`src/rtl/flow_control_pkg.sv`:
```
// flow_control_pkg: shared definitions for the control word executor.
//   - control word field bit positions (55-bit word from the decoders)
//   - load_src encodings and executor state encoding
//   - decoded control word struct plus the subset latched for execution
//   - DATA_W default
package flow_control_pkg;

    localparam int DATA_W_DEF = 16;
    localparam int NUM_REGS   = 16;
    localparam int CW_W       = 55;

    // Field bit positions (LSB of multi-bit fields)
    localparam int CW_PC_INC       = 54;
    localparam int CW_ALU_OP_LSB   = 50;
    localparam int CW_A_ALT_LSB    = 34;
    localparam int CW_B_ALT_LSB    = 18;
    localparam int CW_A_SEL_LSB    = 14;
    localparam int CW_B_SEL_LSB    = 10;
    localparam int CW_A_SRC        = 9;
    localparam int CW_B_SRC        = 8;
    localparam int CW_OUT_SEL_LSB  = 4;
    localparam int CW_LOAD_SRC_LSB = 2;
    localparam int CW_STORE_MEM    = 1;
    localparam int CW_STORE_STK    = 0;

    typedef enum logic [1:0] {
        LD_ALU = 2'b00,
        LD_MEM = 2'b01,
        LD_NOP = 2'b10,
        LD_STK = 2'b11
    } load_src_e;

    typedef enum logic [1:0] {
        ST_IDLE = 2'd0,
        ST_EXEC = 2'd1,
        ST_MEM  = 2'd2,
        ST_WB   = 2'd3
    } exec_state_e;

    typedef struct packed {
        logic        pc_inc;
        logic [3:0]  alu_op;
        logic [15:0] a_altern;
        logic [15:0] b_altern;
        logic [3:0]  a_sel;
        logic [3:0]  b_sel;
        logic        a_src;
        logic        b_src;
        logic [3:0]  out_sel;
        logic [1:0]  load_src;
        logic        store_mem;
        logic        store_stk;
    } cw_t;

    // Fields still needed after the operands have been issued to the ALU
    typedef struct packed {
        logic        pc_inc;
        logic [3:0]  out_sel;
        logic [1:0]  load_src;
        logic        store_mem;
        logic        store_stk;
    } exec_t;

    function automatic cw_t decode_cw(input logic [CW_W-1:0] w);
        cw_t d;
        d.pc_inc    = w[CW_PC_INC];
        d.alu_op    = w[CW_ALU_OP_LSB +: 4];
        d.a_altern  = w[CW_A_ALT_LSB +: 16];
        d.b_altern  = w[CW_B_ALT_LSB +: 16];
        d.a_sel     = w[CW_A_SEL_LSB +: 4];
        d.b_sel     = w[CW_B_SEL_LSB +: 4];
        d.a_src     = w[CW_A_SRC];
        d.b_src     = w[CW_B_SRC];
        d.out_sel   = w[CW_OUT_SEL_LSB +: 4];
        d.load_src  = w[CW_LOAD_SRC_LSB +: 2];
        d.store_mem = w[CW_STORE_MEM];
        d.store_stk = w[CW_STORE_STK];
        return d;
    endfunction

endpackage

```
`src/rtl/cw_register_file.sv`:
```
// cw_register_file: 16 x DATA_W register file for the executor.
//   clock, reset_n        : clock, async active-low reset (clears all regs)
//   rd_a_*, rd_b_*        : two combinational read ports
//   wr_en/wr_addr/wr_data : single write port, written on the rising edge
//   dbg_sel/dbg_data      : combinational debug read port
module cw_register_file
    import flow_control_pkg::*;
#(
    parameter int DATA_W = DATA_W_DEF
) (
    input  logic              clock,
    input  logic              reset_n,
    input  logic [3:0]        rd_a_addr,
    output logic [DATA_W-1:0] rd_a_data,
    input  logic [3:0]        rd_b_addr,
    output logic [DATA_W-1:0] rd_b_data,
    input  logic              wr_en,
    input  logic [3:0]        wr_addr,
    input  logic [DATA_W-1:0] wr_data,
    input  logic [3:0]        dbg_sel,
    output logic [DATA_W-1:0] dbg_data
);

    logic [NUM_REGS-1:0][DATA_W-1:0] regs;

    always_ff @(posedge clock or negedge reset_n) begin
        if (!reset_n) begin
            regs <= '0;
        end else if (wr_en) begin
            regs[wr_addr] <= wr_data;
        end
    end

    // Reads see the pre-write value during the write cycle
    assign rd_a_data = regs[rd_a_addr];
    assign rd_b_data = regs[rd_b_addr];
    assign dbg_data  = regs[dbg_sel];

endmodule

```
`src/rtl/control_word_executor.sv`:
```
// control_word_executor: sequences one 55-bit control word per handshake
// through IDLE -> EXEC -> (MEM) -> WB -> IDLE.
//   clock, reset_n          : clock, async active-low reset
//   control_word, cw_valid  : input word and valid; cw_ready high in IDLE
//   alu_op, alu_a, alu_b    : operands to the external ALU, alu_result back
//   mem_*                   : memory/stack bus, mem_req held until mem_ack
//   pc_advance              : one-cycle pulse in WB when pc_inc is set
//   bus_error               : sticky bus timeout flag
//   dbg_sel, dbg_data       : debug register read
// Optional feature macro: CW_EXECUTOR_MEM_TIMEOUT_EN enables the MEM wait
// timeout (TIMEOUT_CYCLES); without it MEM waits forever and bus_error is 0.
module control_word_executor
    import flow_control_pkg::*;
#(
    parameter int DATA_W         = DATA_W_DEF,
    parameter int TIMEOUT_CYCLES = 255
) (
    input  logic              clock,
    input  logic              reset_n,
    input  logic [CW_W-1:0]   control_word,
    input  logic              cw_valid,
    output logic              cw_ready,
    output logic [3:0]        alu_op,
    output logic [DATA_W-1:0] alu_a,
    output logic [DATA_W-1:0] alu_b,
    input  logic [DATA_W-1:0] alu_result,
    output logic              mem_req,
    output logic              mem_we,
    output logic              mem_space,
    output logic [DATA_W-1:0] mem_addr,
    output logic [DATA_W-1:0] mem_wdata,
    input  logic [DATA_W-1:0] mem_rdata,
    input  logic              mem_ack,
    output logic              pc_advance,
    output logic              bus_error,
    input  logic [3:0]        dbg_sel,
    output logic [DATA_W-1:0] dbg_data
);

    exec_state_e       state;
    cw_t               cw_in;
    exec_t             cw_q;
    logic [3:0]        rd_a_addr;
    logic [DATA_W-1:0] rd_a_data, rd_b_data;
    logic [DATA_W-1:0] res_q, rdata_q;
    logic              is_store, to_mem, wr_en, wr_block;
    logic [DATA_W-1:0] wr_data;

    assign cw_in = decode_cw(control_word);

    always_comb begin
        // Port A serves operand A at accept time, then the store data in EXEC
        rd_a_addr = (state == ST_IDLE) ? cw_in.a_sel : cw_q.out_sel;
        is_store  = cw_q.store_mem | cw_q.store_stk;
        to_mem    = is_store | (cw_q.load_src == LD_MEM) | (cw_q.load_src == LD_STK);
        wr_en     = (state == ST_WB) && !is_store && (cw_q.load_src != LD_NOP) && !wr_block;
        wr_data   = (cw_q.load_src == LD_ALU) ? res_q : rdata_q;
    end

`ifdef CW_EXECUTOR_MEM_TIMEOUT_EN
    localparam int CNT_W = ($clog2(TIMEOUT_CYCLES + 1) > 8) ? $clog2(TIMEOUT_CYCLES + 1) : 8;
    logic [CNT_W-1:0] mem_cnt;
    logic             timed_out;
    assign wr_block = timed_out;
`else
    assign wr_block  = 1'b0;
    assign bus_error = 1'b0;
`endif

    always_ff @(posedge clock or negedge reset_n) begin
        if (!reset_n) begin
            state      <= ST_IDLE;
            cw_q       <= '0;
            cw_ready   <= 1'b1;
            alu_op     <= '0;
            alu_a      <= '0;
            alu_b      <= '0;
            mem_req    <= 1'b0;
            mem_we     <= 1'b0;
            mem_space  <= 1'b0;
            mem_addr   <= '0;
            mem_wdata  <= '0;
            pc_advance <= 1'b0;
            res_q      <= '0;
            rdata_q    <= '0;
`ifdef CW_EXECUTOR_MEM_TIMEOUT_EN
            mem_cnt    <= '0;
            timed_out  <= 1'b0;
            bus_error  <= 1'b0;
`endif
        end else begin
            pc_advance <= 1'b0;
            case (state)
                ST_IDLE: begin
                    if (cw_valid) begin
                        cw_q     <= '{cw_in.pc_inc, cw_in.out_sel, cw_in.load_src,
                                      cw_in.store_mem, cw_in.store_stk};
                        alu_op   <= cw_in.alu_op;
                        alu_a    <= cw_in.a_src ? DATA_W'(cw_in.a_altern) : rd_a_data;
                        alu_b    <= cw_in.b_src ? DATA_W'(cw_in.b_altern) : rd_b_data;
                        cw_ready <= 1'b0;
                        state    <= ST_EXEC;
`ifdef CW_EXECUTOR_MEM_TIMEOUT_EN
                        timed_out <= 1'b0;
`endif
                    end
                end
                ST_EXEC: begin
                    res_q <= alu_result;
                    if (to_mem) begin
                        mem_req   <= 1'b1;
                        mem_we    <= is_store;
                        // store_stk wins when both store bits are set
                        mem_space <= is_store ? cw_q.store_stk : (cw_q.load_src == LD_STK);
                        mem_addr  <= alu_result;
                        mem_wdata <= rd_a_data;
                        state     <= ST_MEM;
`ifdef CW_EXECUTOR_MEM_TIMEOUT_EN
                        mem_cnt   <= '0;
`endif
                    end else begin
                        pc_advance <= cw_q.pc_inc;
                        state      <= ST_WB;
                    end
                end
                ST_MEM: begin
                    if (mem_ack) begin
                        rdata_q    <= mem_rdata;
                        mem_req    <= 1'b0;
                        pc_advance <= cw_q.pc_inc;
                        state      <= ST_WB;
                    end
`ifdef CW_EXECUTOR_MEM_TIMEOUT_EN
                    // Counter holds the number of completed MEM cycles minus one
                    else if (mem_cnt == CNT_W'(TIMEOUT_CYCLES - 1)) begin
                        mem_req    <= 1'b0;
                        bus_error  <= 1'b1;
                        timed_out  <= 1'b1;
                        pc_advance <= cw_q.pc_inc;
                        state      <= ST_WB;
                    end else begin
                        mem_cnt <= mem_cnt + 1'b1;
                    end
`endif
                end
                ST_WB: begin
                    cw_ready <= 1'b1;
                    state    <= ST_IDLE;
                end
                default: state <= ST_IDLE;
            endcase
        end
    end

    cw_register_file #(.DATA_W(DATA_W)) u_rf (
        .clock     (clock),
        .reset_n   (reset_n),
        .rd_a_addr (rd_a_addr),
        .rd_a_data (rd_a_data),
        .rd_b_addr (cw_in.b_sel),
        .rd_b_data (rd_b_data),
        .wr_en     (wr_en),
        .wr_addr   (cw_q.out_sel),
        .wr_data   (wr_data),
        .dbg_sel   (dbg_sel),
        .dbg_data  (dbg_data)
    );

endmodule

```
`config.mk`:
```
export PLATFORM = asap7
export DESIGN_NAME = control_word_executor
export DESIGN_NICKNAME = d
export VERILOG_FILES = /design/src/rtl/flow_control_pkg.sv /design/src/rtl/cw_register_file.sv /design/src/rtl/control_word_executor.sv
export SDC_FILE = /design/constraint.sdc
export NUM_CORES = 1
export LEC_CHECK = 0
export ABC_AREA = 1
export ABC_CLOCK_PERIOD_IN_PS = 580
export BUFFER_PORTS_ARGS = -buffer_cell BUFx3_ASAP7_75t_R
export CAP_MARGIN = 5
export CELL_PAD_IN_SITES_DETAIL_PLACEMENT = 1
export CELL_PAD_IN_SITES_GLOBAL_PLACEMENT = 2
export CORE_MARGIN = 2.5
export CORE_UTILIZATION = 44
export CORNER = TC
export DETAILED_ROUTE_END_ITERATION = 10
export GPL_ROUTABILITY_DRIVEN = 0
export GPL_TIMING_DRIVEN = 0
export HOLD_SLACK_MARGIN = 10.0
export PLACE_DENSITY = 0.95
export SETUP_SLACK_MARGIN = 30.0
export SLEW_MARGIN = 20
export SYNTH_ARGS = -nofsm -noshare
export SYNTH_HDL_FRONTEND = slang
export SYNTH_SLANG_ARGS = --single-unit
export TNS_END_PERCENT = 20
```
`constraint.sdc`:
```
# times in ps, capacitances in fF
create_clock -name clock -period 580 [get_ports clock]
set_input_delay 29 -clock clock [delete_from_list [all_inputs] [get_ports clock]]
set_output_delay 29 -clock clock [all_outputs]
set_load 5 [all_outputs]
```
# == Word-level counts from Yosys, hierarchy flattened ==
# Cells that the tools add are included.
# W data, S select, Z words.
# totals
ff_bits,372
input_bits,95
out_inout_bits,90
elab_cells,91
# classes
magnitude_cmp,5
eq_ne,9
mux,26
bitwise_logic,3
reduce_logical,14
# ops
cell,n
$bwmux W256,1
$bmux W16 S4,3
$mux W16,7
$demux W16 S4,1
$lt A4 B5 Y1 const B,4
$reduce_and A2 Y1,5
$ne A2 B2 Y1 const B,4
$pmux W2 S4,1
$mux W1,7
$eq A2 B2 Y1 const B,3
$pmux W1 S2,3
$eq A2 B1 Y1 const B,2
$ge A4 B1 Y1 const B,1
$logic_not A2 Y1,2
$mux W2,2
$mux W4,1
$reduce_bool A2 Y1,2
$logic_and A1 B1 Y1,3
$or A1 B1 Y1,3
$reduce_and A3 Y1,1
$logic_not A1 Y1,1

# == Logic depth before layout (Yosys ltp) ==
# Gate-level depths: netlist of the first run.
# depth
word_depth,5
ltp_mapped,11

# == Modules after synthesis ==
# From an unflattened synthesis of the first run, not the netlist that was laid out.
# hier_totals
cells_unflattened,3083
area_unflattened_um2,403.676
# modules_own_cells
module,instances,cells_per_inst,area_each_um2
cw_register_file,1,2424,312.333
control_word_executor,1,659,91.344

# == Least setup slack after synthesis of the first run ==
# No wires, ideal clock.
# synth_path
kind,reg-to-reg
from,reg cw_q[4] (netlist bit)
to,reg mem_wdata[11]
setup_ps,25.4
arrival_time_ps,289.4
slack_ps,265.2
stages_incl_launch_ff,11
n_path_buf,2
synth_period_minus_slack_ps,314.8
cell_sequence,DFFASRHQNx1 -> INVx1 -> AOI21x1 -> BUFx2 -> BUFx2 -> OAI21x1 -> AOI21x1 -> OAI21x1 -> AOI21x1 -> NOR2x1 -> AOI21x1
# synth_via
elab_chain_len,3
# synth_rtl
element,line_no,text
from (decl),control_word_executor.sv:42,exec_t cw_q;
from (signal assigned),control_word_executor.sv:96,"cw_q <= '{cw_in.pc_inc, cw_in.out_sel, cw_in.load_src,"
$mux W4,control_word_executor.sv:53,rd_a_addr = (state == ST_IDLE) ? cw_in.a_sel : cw_q.out_sel;
$bmux W16 S4,cw_register_file.sv:35,assign rd_a_data = regs[rd_a_addr];
$mux W16 (not written as such),cw_register_file.sv:35,
to (signal assigned),control_word_executor.sv:116,mem_wdata <= rd_a_data;
to (decl),control_word_executor.sv:31,"output logic [DATA_W-1:0] mem_wdata,"
# No other way between the ends. The select of a mux whose other input is x is not followed.
# A chain may end at the register's enable or synchronous reset.

# == Worst setup path in the final report of the first run ==
# layout_path
from,reg cw_q[4] (netlist bit)
to,reg alu_a[3]
# layout_via
elab_chain_len,4
# layout_rtl
element,line_no,text
$mux W4,control_word_executor.sv:53,
$bmux W16 S4,cw_register_file.sv:35,
$mux W16 (not written as such),cw_register_file.sv:35,
$mux W16,control_word_executor.sv:99,alu_a <= cw_in.a_src ? DATA_W'(cw_in.a_altern) : rd_a_data;
to (signal assigned),control_word_executor.sv:99,
to (decl),control_word_executor.sv:24,"output logic [DATA_W-1:0] alu_a,"
# No other way between the ends. The select of a mux whose other input is x is not followed.

==> results.json, run 1 <==
{
  "crit_slowest_cell": "DFFASRHQNx1",
  "die_w_um": 34.84,
  "layout.area.seq_um2": 141.0,
  "grtUsageTotal": 0.1638,
  "worstPathRequired_ps": 661,
  "synth_cells": 3141,
  "synthDistinctLibCells": 26,
  "path_class": "flip-flop to flip-flop",
  "viasPerCell": 8.504,
  "yosys-top-cells-area": "DFFASRHQNx1, OAI21x1, NOR2x1",
  "antenna_left": 0,
  "final_common_cell": "BUFx2",
  "synth_top_cell_area_share": 0.3599,
  "routed_wl_um": 17410,
  "worst_slew_pin_slew_ps": 302.6,
  "finalSetupViolCount": 0,
  "critPathLaunch": "cw_q[4]$_DFFE_PN0P_",
  "netlist_area_um2": 391.9,
  "dp_hpwl_um": 12280,
  "grt_pass1_vias": 31620,
  "critical_path.endpoint_type": "flip-flop",
  "ir_drop_mv": 3.870,
  "setup-tns-final_ps": 0,
  "cts_buffer_depth": 3,
  "clkTransAtPathRegs_ps": 19,
  "initial_utilization": 0.4475,
  "endpoint": "alu_a[3]$_DFFE_PN0P_",
  "drt_iter0_markers": 799,
  "dp.cells": 3967,
  "fin_util": 0.5384,
  "reg2regPathDepth": 12,
  "drc_errors": 0,
  "final_cell_mix": "BUFx2, OAI21x1, NOR2x1, AO21x1",
  "h-tree-depth": 1,
  "maxCapViolations": 0,
  "whs_ps": 13.42,
  "grt_max_degree": 100,
  "holdCritPathClass": "input pin to flip-flop",
  "multi_input_area_um2": 210.1,
  "power_density_mw_per_mm2": 11440,
  "core_um2": 875.7,
  "rsz0062_at_grt": "no",
  "ff2ff_setup_slack_ps": 147,
  "yosysSeqAreaShare": 0.3599,
  "worstSetupStartpointType": "flip-flop",
  "synth_top_area_cell": "DFFASRHQNx1",
  "r2r-end": "alu_a[3]$_DFFE_PN0P_",
  "row_count": 109,
  "clock_latency_ps": 105,
  "avgSynthCellArea_um2": 0.1248,
  "cp.arrival_ps": 514,
  "worst-path-max-fanout": 10,
  "io_pins": 185,
  "cts_setup_buffers": 0,
  "fill_cells": 6548,
  "grt_pass1_wl_um": 23450,
  "slowest_delay_ps": 80,
  "maxSlewViolCount": 0,
  "num-nets-final": 4190,
  "clock-sinks": 372,
  "route.vias.total": 37290,
  "fin_cells": 4385,
  "worstReg2RegStart": "cw_q[4]$_DFFE_PN0P_",
  "leakagePower_nw": 367.1,
  "yosysWarnings": 1,
  "drive_gt1_frac": 0.3475,
  "die_y_um": 34.84,
  "grt.overflow.total": 0,
  "slew_headroom": 0.05425,
  "period_share": 0.7471,
  "cts_tree": "built",
  "worstPathCellList": "INVx1, AOI21x1, BUFx2, BUFx2, OAI21x1, AOI21x1, OAI21x1, AOI21x1, NOR3x1, OAI21x1, BUFx2, BUFx2",
  "fmax_mhz": 2308,
  "cts_buffers": 23,
  "cpMostUsedCell": "BUFx2",
  "root_buffer": "BUFx8",
  "skew_ps": 12.74,
  "firstDrtPassIters": 6,
  "hold_viol": 0,
  "period_minus_slack_ps": 433.3,
  "syn_to_final_growth_pct": 20.32,
  "die-area_mm2": 0.001214,
  "port_buffers": 178,
  "status": "complete, no violations",
  "antenna_cells": 0,
  "wl_per_cell_um": 3.971,
  "power_mw": 5.393,
  "ys_seq_elements": 372
}
per-layer routing:
layer	vias up	GRT usage	wire (µm)
M1	12000	-	-
M2	20810	0.3450	5307
M3	4010	0.3195	7987
M4	426	0.1002	3436
M5	40	0.03519	609
M6	8	0.003594	62
M7	-	0.0008197	10
worst min-delay path by stage:
| stage | slack (ps) | depth (start not counted) | startpoint | endpoint |
|---|---|---|---|---|
| 6_report | 13 | 6 | mem_rdata[12] | rdata_q[12]$_DFFE_PN0P_ |
| 5_1_grt | 12 | 6 | alu_result[8] | res_q[8]$_DFFE_PN0P_ |
| 4_1_cts | 10 | 6 | control_word[7] | cw_q[7]$_DFFE_PN0P_ |
| 3_5_place_dp | 35 | 1 | reset_n | mem_addr[9]$_DFFE_PN0P_ |
| 3_3_place_gp | 52 | 2 | control_word[52] | alu_op[2]$_DFFE_PN0P_ |
| 2_1_floorplan | 2 | 0 | reset_n | cw_ready$_DFFE_PN1P_ |
per-stage QoR:
| stage | setup slack (ps) | cell area, µm² |
|---|---|---|
| detailed placement | 198.0 | 433.5 |
| global placement | -48.09 | 431.6 |
| global route | 147.7 | 471.5 |
| floorplan | 265.2 | 408.1 |
| CTS | 170.6 | 471.5 |
| finish | 146.7 | 471.5 |
flip-flops by register name (all words and copies together), names as in the netlist:
register	cells
cw_q	9
mem_req	1
rdata_q	16
state	2
u_rf.regs	256
mem_wdata	16
res_q	16
cw_ready	1
mem_we	1
pc_advance	1
alu_b	16
alu_a	16
mem_space	1
mem_addr	16
alu_op	4
kinds of logic after synthesis:
logic type,Yosys count,synth area share
AO/OA/AOI/OAI,1517,0.4031
buffers and inverters,671,0.1038
AND/OR/NAND/NOR,579,0.1330
flip-flops,372,0.3599
other,2,0.0002232
repair_timing:
action | 4_1_cts | 5_1_grt
hold buffers | 376 | 0
endpoints found under the setup margin | 0 | 0
endpoints found under the hold margin | 396 | 0
Yosys cell counts:
cell,n
OAI21x1,418
NOR2x1,416
AO21x1,402
DFFASRHQNx1,372
INVx1,363
OA21x2,275
AO21x2,224
BUFx2,221
AOI21x1,181
AND3x1,63
OR3x1,55
BUFx3,46
BUFx4f,22
AO32x1,16
NOR3x1,16
OR3x2,16
BUFx6f,9
NAND2x1,8
AND2x2,4
INVx2,4
BUFx5,3
INVx3,3
NAND2x2,1
OA211x2,1
TIEHIx1,1
TIELOx1,1
critical path: cells and delay by family (launching register included):
family | cells | cell delay, ps
compound gates | 6 | 129
buf+inv | 5 | 166
flops | 1 | 80
simple gates | 1 | 29
power breakdown:
group	total [mW]	internal [mW]	switching, mW	leakage (nW)
clock network	0.637	0.325	0.312	14.9
logic	3.36	1.15	2.21	295
registers	1.39	1.16	0.236	57.6
area by class of cell:
class,instances,share of cell area
Inverter,370,0.03464
Sequential cell,372,0.2991
Timing Repair Buffer,558,0.09540
Tap cell,273,0.01688
Buffer,301,0.05167
Clock buffer,32,0.01831
Tie cell,373,0.03460
Clock inverter,10,0.003866
Multi-Input combinational cell,2096,0.4455
Power figures use the tool's default switching activity.
==> run 2: changes to the inputs <==
- ABC_CLOCK_PERIOD_IN_PS: 580 -> 360
- CORE_UTILIZATION: 44 -> 37
- PLACE_DENSITY: 0.95 -> 0.89
- clock period: 580 -> 360 ps (I/O delays scaled with it)
==> run 2 against run 1 <==
The flow now finishes with violations (negative setup slack). Cell area up 4.6%. Non-clock buffer count up 161. Sequential power up 61%. Sequential share of layout area down 1.3 points. Clock skew up 3.0 ps. Total power up 68%. Highest routed layer unchanged.
==> results.json, run 2 (synthesized netlist as in run 1, its figures left out) <==
{
  "status": "complete, but fails checks",
  "violations": "negative setup slack",
  "syn_to_final_growth_pct": 25.84,
  "cpMostUsedCell": "AOI21x1",
  "die_w_um": 37.54,
  "final_cell_mix": "BUFx2, OAI21x1, NOR2x1, AO21x1",
  "core_mm2": 0.001043,
  "reg2regPathDepth": 12,
  "grtUsageTotal": 0.1454,
  "ff2ff_setup_slack_ps": -15,
  "place_ws_ps": -24.42,
  "period_minus_slack_ps": 375.1,
  "cts_buffers": 24,
  "num-nets-final": 4352,
  "fill_cells": 7289,
  "largest_reg_flops": 256,
  "cp_top_family": "buffers and inverters",
  "die_y_um": 37.54,
  "leakagePower_nw": 407.6,
  "maxSlewViolCount": 0,
  "antenna_cells": 0,
  "path_class": "flip-flop to flip-flop",
  "grt_pass1_vias": 32110,
  "row_count": 119,
  "largest_register": "u_rf.regs",
  "crit_slowest_cell": "DFFASRHQNx1",
  "grt_max_degree": 104,
  "cts_buffer_depth": 3,
  "grt.overflow.total": 0,
  "worstPathCellList": "BUFx6f, NAND2x2, INVx4, AOI21x1, INVx4, BUFx12f, BUFx12f, AOI21x1, OAI21x1, AOI21x1, NOR3x1, OAI21x1",
  "worstSetupStartpointType": "flip-flop",
  "worstPathBufferInverterCount": 5,
  "finalInstanceArea_um2": 493.1,
  "die-area_mm2": 0.001409,
  "worst-path-max-fanout": 7,
  "maxCapViolations": 0,
  "multi_input_area_um2": 210.5,
  "slowest_delay_ps": 61,
  "cp.arrival_ps": 452,
  "final_common_cell": "BUFx2",
  "initial_utilization": 0.3758,
  "skew_ps": 15.71,
  "finalSetupViolCount": 47,
  "cts_tree": "built",
  "layout.area.seq_um2": 141.0,
  "io_pins": 185,
  "hold_viol": 0,
  "route.vias.total": 38030,
  "rsz0062_at_grt": "yes",
  "path_depth": 12,
  "top_layer": "M7",
  "slew_headroom": 0.08324,
  "firstDrtPassIters": 4,
  "fin_ws_ps": -15.15,
  "clkTransAtPathRegs_ps": 17,
  "drive_gt1_frac": 0.3885,
  "routed_wl_um": 17810,
  "wl_per_cell_um": 3.895,
  "critical_path.endpoint_type": "flip-flop",
  "dr_wl_m4_um": 3401,
  "h-tree-depth": 1,
  "worstReg2RegStart": "state[1]$_DFFE_PN0P_",
  "root_buffer": "BUFx8",
  "critPathLaunch": "state[1]$_DFFE_PN0P_",
  "port_buffers": 178,
  "antenna_left": 0,
  "holdCritPathClass": "input pin to flip-flop",
  "worstPathRequired_ps": 437,
  "viasPerCell": 8.321,
  "clock-sinks": 372,
  "r2r-end": "alu_a[1]$_DFFE_PN0P_",
  "endpoint": "alu_a[1]$_DFFE_PN0P_",
  "worst_slew_pin_slew_ps": 293.4,
  "m3_wirelength_um": 8052,
  "clock_latency_ps": 108,
  "dp_hpwl_um": 12560,
  "drc_errors": 0,
  "drt_iter0_markers": 765,
  "power_density_mw_per_mm2": 18350,
  "fmax_mhz": 2666,
  "ir_drop_mv": 7.600,
  "dpl-instance-area_um2": 434.2,
  "grt_pass1_wl_um": 23920,
  "wl_m2_um": 5658,
  "period_share": 1.042
}
run 2: cell count changes in the layout (fill, tap and decap cells not counted), moves of 4 or more:
cell | previous run | this run
BUFx3 | 223 | 311
BUFx6f | 9 | 67
AND3x1 | 63 | 57
INVx1 | 363 | 302
AND3x2 | 0 | 4
BUFx12f | 0 | 13
INVx2 | 4 | 63
BUFx4f | 22 | 28
run 2: worst min-delay path by stage:
stage | start | end | cells after the start
after floorplan | reset_n | cw_ready$_DFFE_PN1P_ | 0
after global placement | control_word[50] | alu_op[0]$_DFFE_PN0P_ | 2
after detailed placement | mem_rdata[1] | rdata_q[1]$_DFFE_PN0P_ | 2
after CTS | alu_result[10] | res_q[10]$_DFFE_PN0P_ | 7
after global routing | control_word[8] | alu_b[0]$_DFFE_PN0P_ | 8
final | control_word[8] | alu_b[0]$_DFFE_PN0P_ | 8
run 2: what timing repair did:
item | 4_1_cts | 5_1_grt
hold buffers | 442 | 0
hold endpoints to repair | 218 | 0
pin swaps | 79 | 46
endpoints found under the setup margin | 302 | 304
setup buffers | 32 | 47
gates cloned | 12 | 4
run 2: area by class of cell:
class	instances	area share
clock buffer	36	0.01839
tap	298	0.01762
clock inverter	6	0.001892
sequential	372	0.2860
inverter	370	0.03507
tie	373	0.03309
buffer	301	0.05940
multi-input combinational	2096	0.4269
timing repair buffer	719	0.1216
run 2: report_power, final:
part | total (mW) | switching [mW] | internal [mW]
combinational | 5.77 | 3.65 | 2.13
sequential | 2.24 | 0.376 | 1.87
clock | 1.03 | 0.493 | 0.536
run 2: per-layer routing:
metal / vias to the layer above / global-route usage
M7: - / 0
M6: 4 / 0.002841
M3: 3812 / 0.2803
M5: 32 / 0.03248
M4: 407 / 0.09228
M1: 12320 / -
M2: 21460 / 0.3077
run 2: tightest hold or removal path, stage by stage:
cell     delay [ps]
BUFx2            14
BUFx3            15
INVx1            13
OA21x2           25
BUFx2            18
OAI21x1           7
BUFx2            16
OAI21x1           7
run 2: through the flow:
step | cells | util | power, mW | TNS, ps | hold slack (ps)
after detailed placement | 3992 | 0.4164 | 7.262 | -505.8 | 41.60
final | 4571 | 0.4729 | 9.047 | -252.1 | 17.52
after CTS | 4520 | 0.4678 | 8.742 | -10.82 | 10.11
after global placement | 3988 | 0.4146 | 7.228 | -52165 | 41.21
after global routing | 4571 | 0.4729 | 9.219 | -685.1 | 15.63
after floorplan | 3512 | - | 6.003 | 0 | -8.668
==> run 3: changes to the inputs <==
- ABC_CLOCK_PERIOD_IN_PS: 360 -> 404
- CORE_UTILIZATION: 37 -> 41
- PLACE_DENSITY: 0.89 -> 0.93
- REMOVE_ABC_BUFFERS: not set -> 1
- clock period: 360 -> 404 ps (I/O delays scaled with it)
==> run 3 against run 2 <==
The flow still finishes with violations (negative setup slack). Combinational power decreased by 10%. Highest routed layer unchanged. Fmax shrank 13%. Sequential share of layout area decreased by 0.68 points. Worst setup slack worse by 12 ps. Clock power is 8% lower. Non-clock buffer count is 168 lower. Routed wire length down 7.9%. Sequential power shrank 11%. Register-to-register slack lost 12 ps. Global-route usage is 0.76 points lower. Core utilization up 6.4 points. Largest power group unchanged. Via count fell by 1.4%.
==> results.json, run 3 (synthesized netlist as in run 1, its figures left out) <==
{
  "status": "complete, but fails checks",
  "violations": "negative setup slack",
  "leakagePower_nw": 445.3,
  "dr_wl_m4_um": 2739,
  "worstSetupStartpointType": "flip-flop",
  "clock-sinks": 372,
  "final_cell_mix": "OAI21x1, BUFx2, AO21x1, NOR2x1",
  "maxSlewViolCount": 0,
  "die-area_mm2": 0.001290,
  "dp.cells": 3800,
  "wl_m2_um": 4721,
  "whs_ps": 14.75,
  "root_buffer": "BUFx8",
  "finalSetupViolCount": 202,
  "worstPathRequired_ps": 480,
  "largest_register": "u_rf.regs",
  "skew_ps": 16.97,
  "grt_max_degree": 94,
  "worst-path-max-fanout": 9,
  "holdCritPathClass": "input pin to flip-flop",
  "m3_wirelength_um": 8190,
  "firstDrtPassIters": 4,
  "route.vias.total": 37500,
  "row_count": 113,
  "die_y_um": 35.91,
  "syn_to_final_growth_pct": 28.92,
  "slew_headroom": 0.1537,
  "hold_viol": 0,
  "fill_cells": 6566,
  "fin_ws_ps": -27.05,
  "cp.arrival_ps": 507,
  "path_class": "flip-flop to flip-flop",
  "grt_pass1_vias": 32290,
  "clkTransAtPathRegs_ps": 19,
  "num-nets-final": 4213,
  "cts_buffer_depth": 3,
  "io_pins": 185,
  "power_density_mw_per_mm2": 16060,
  "wl_per_cell_um": 3.710,
  "drc_errors": 0,
  "maxCapViolations": 0,
  "fmax_mhz": 2320,
  "grtUsageTotal": 0.1378,
  "viasPerCell": 8.486,
  "fin_cells": 4419,
  "routed_wl_um": 16400,
  "grt_pass1_wl_um": 21680,
  "final_common_cell": "OAI21x1",
  "rsz0062_at_grt": "yes",
  "grt.overflow.total": 0,
  "h-tree-depth": 1,
  "die_w_um": 35.91,
  "dp_hpwl_um": 7973,
  "cts_buffers": 24,
  "period_minus_slack_ps": 431.1,
  "drive_gt1_frac": 0.3690,
  "drt_iter0_markers": 848,
  "worst_slew_pin_slew_ps": 270.8,
  "critical_path.endpoint_type": "flip-flop",
  "core_um2": 940.7,
  "ir_drop_mv": 6.238,
  "ff2ff_setup_slack_ps": -27,
  "clock_latency_ps": 107,
  "antenna_left": 0,
  "port_buffers": 183,
  "initial_utilization": 0.4165,
  "period_share": 1.067,
  "cts_tree": "built",
  "antenna_cells": 0,
  "largest_reg_flops": 256
}
run 3: cell count changes in the layout (fill, tap and decap cells not counted), sizes merged:
| cell | change |
|---|---|
| BUF | -168 |
| CKINVDC | +2 |
| INV | +4 |
| OR3 | +25 |
run 3: final timing paths:
| path | endpoint | startpoint | cells after the start |
|---|---|---|---|
| setup / recovery | u_rf.regs[11]$_DFFE_PN0P_ | state[0]$_DFFE_PN0P_ | 10 |
| max in group asynchronous | alu_b[12]$_DFFE_PN0P_ | reset_n | 8 |
| hold reg to reg | alu_b[9]$_DFFE_PN0P_ | alu_b[9]$_DFFE_PN0P_ | 1 |
| setup reg to reg | u_rf.regs[11]$_DFFE_PN0P_ | state[0]$_DFFE_PN0P_ | 10 |
| hold / removal | alu_a[2]$_DFFE_PN0P_ | control_word[36] | 8 |
| min in group asynchronous | mem_addr[5]$_DFFE_PN0P_ | reset_n | 6 |
run 3: metal layers:
layer / global-route usage / share of wire
M2: 0.2923 / 0.29
M7: 0 / 0.00079
M5: 0.03192 / 0.044
M6: 0 / 0.00091
M4: 0.04825 / 0.17
M3: 0.2951 / 0.50
run 3: final cells by class:
cell class / count / area (µm²) / share of cell area
Multi-Input combinational cell: 2121 / 216.3 / 0.4282
Sequential cell: 372 / 141.0 / 0.2792
Timing Repair Buffer: 852 / 94.52 / 0.1871
Inverter: 370 / 17.44 / 0.03452
Tie cell: 373 / 16.32 / 0.03230
Clock buffer: 36 / 9.302 / 0.01841
Tap cell: 283 / 8.252 / 0.01634
Clock inverter: 8 / 1.283 / 0.002540
Timing Repair inverter: 4 / 0.7144 / 0.001414
run 3: critical path, cell delays in order (launching register included):
cell	delay [ps]
DFFASRHQNx1	80
BUFx6f	33
BUFx12f	19
INVx5	9
NAND2x2	9
OR3x2	44
OR3x2	56
OR3x4	65
BUFx12f	25
NOR2x2	15
AO21x2	20
run 3: repair_timing:
action                                 CTS  global route
endpoints found under the hold margin  398             0
gates resized for setup                168           103
pin swaps                               68            89
setup endpoints to repair              311           326
setup buffers                           93            46
hold buffers                           393             0
cloned                                  24            14
run 3: power breakdown:
part           switching [mW]  internal [mW]  leakage, nW
sequential              0.324           1.66         57.6
combinational            3.12           2.06          372
clock                   0.457          0.494         15.5
run 3: metrics by stage:
stage	instance area (µm²)	setup slack [ps]	power [mW]	util	setup TNS [ps]
floorplan	383.7	-481.2	4.948	-	-20767
global placement	408.0	-866.5	5.548	0.4337	-93144
detailed placement	431.6	-165.8	6.250	0.4588	-13024
CTS	492.5	4.518	7.708	0.5235	0
global route	505.2	-20.51	8.267	0.5370	-1284
finish	505.2	-27.05	8.114	0.5370	-1971
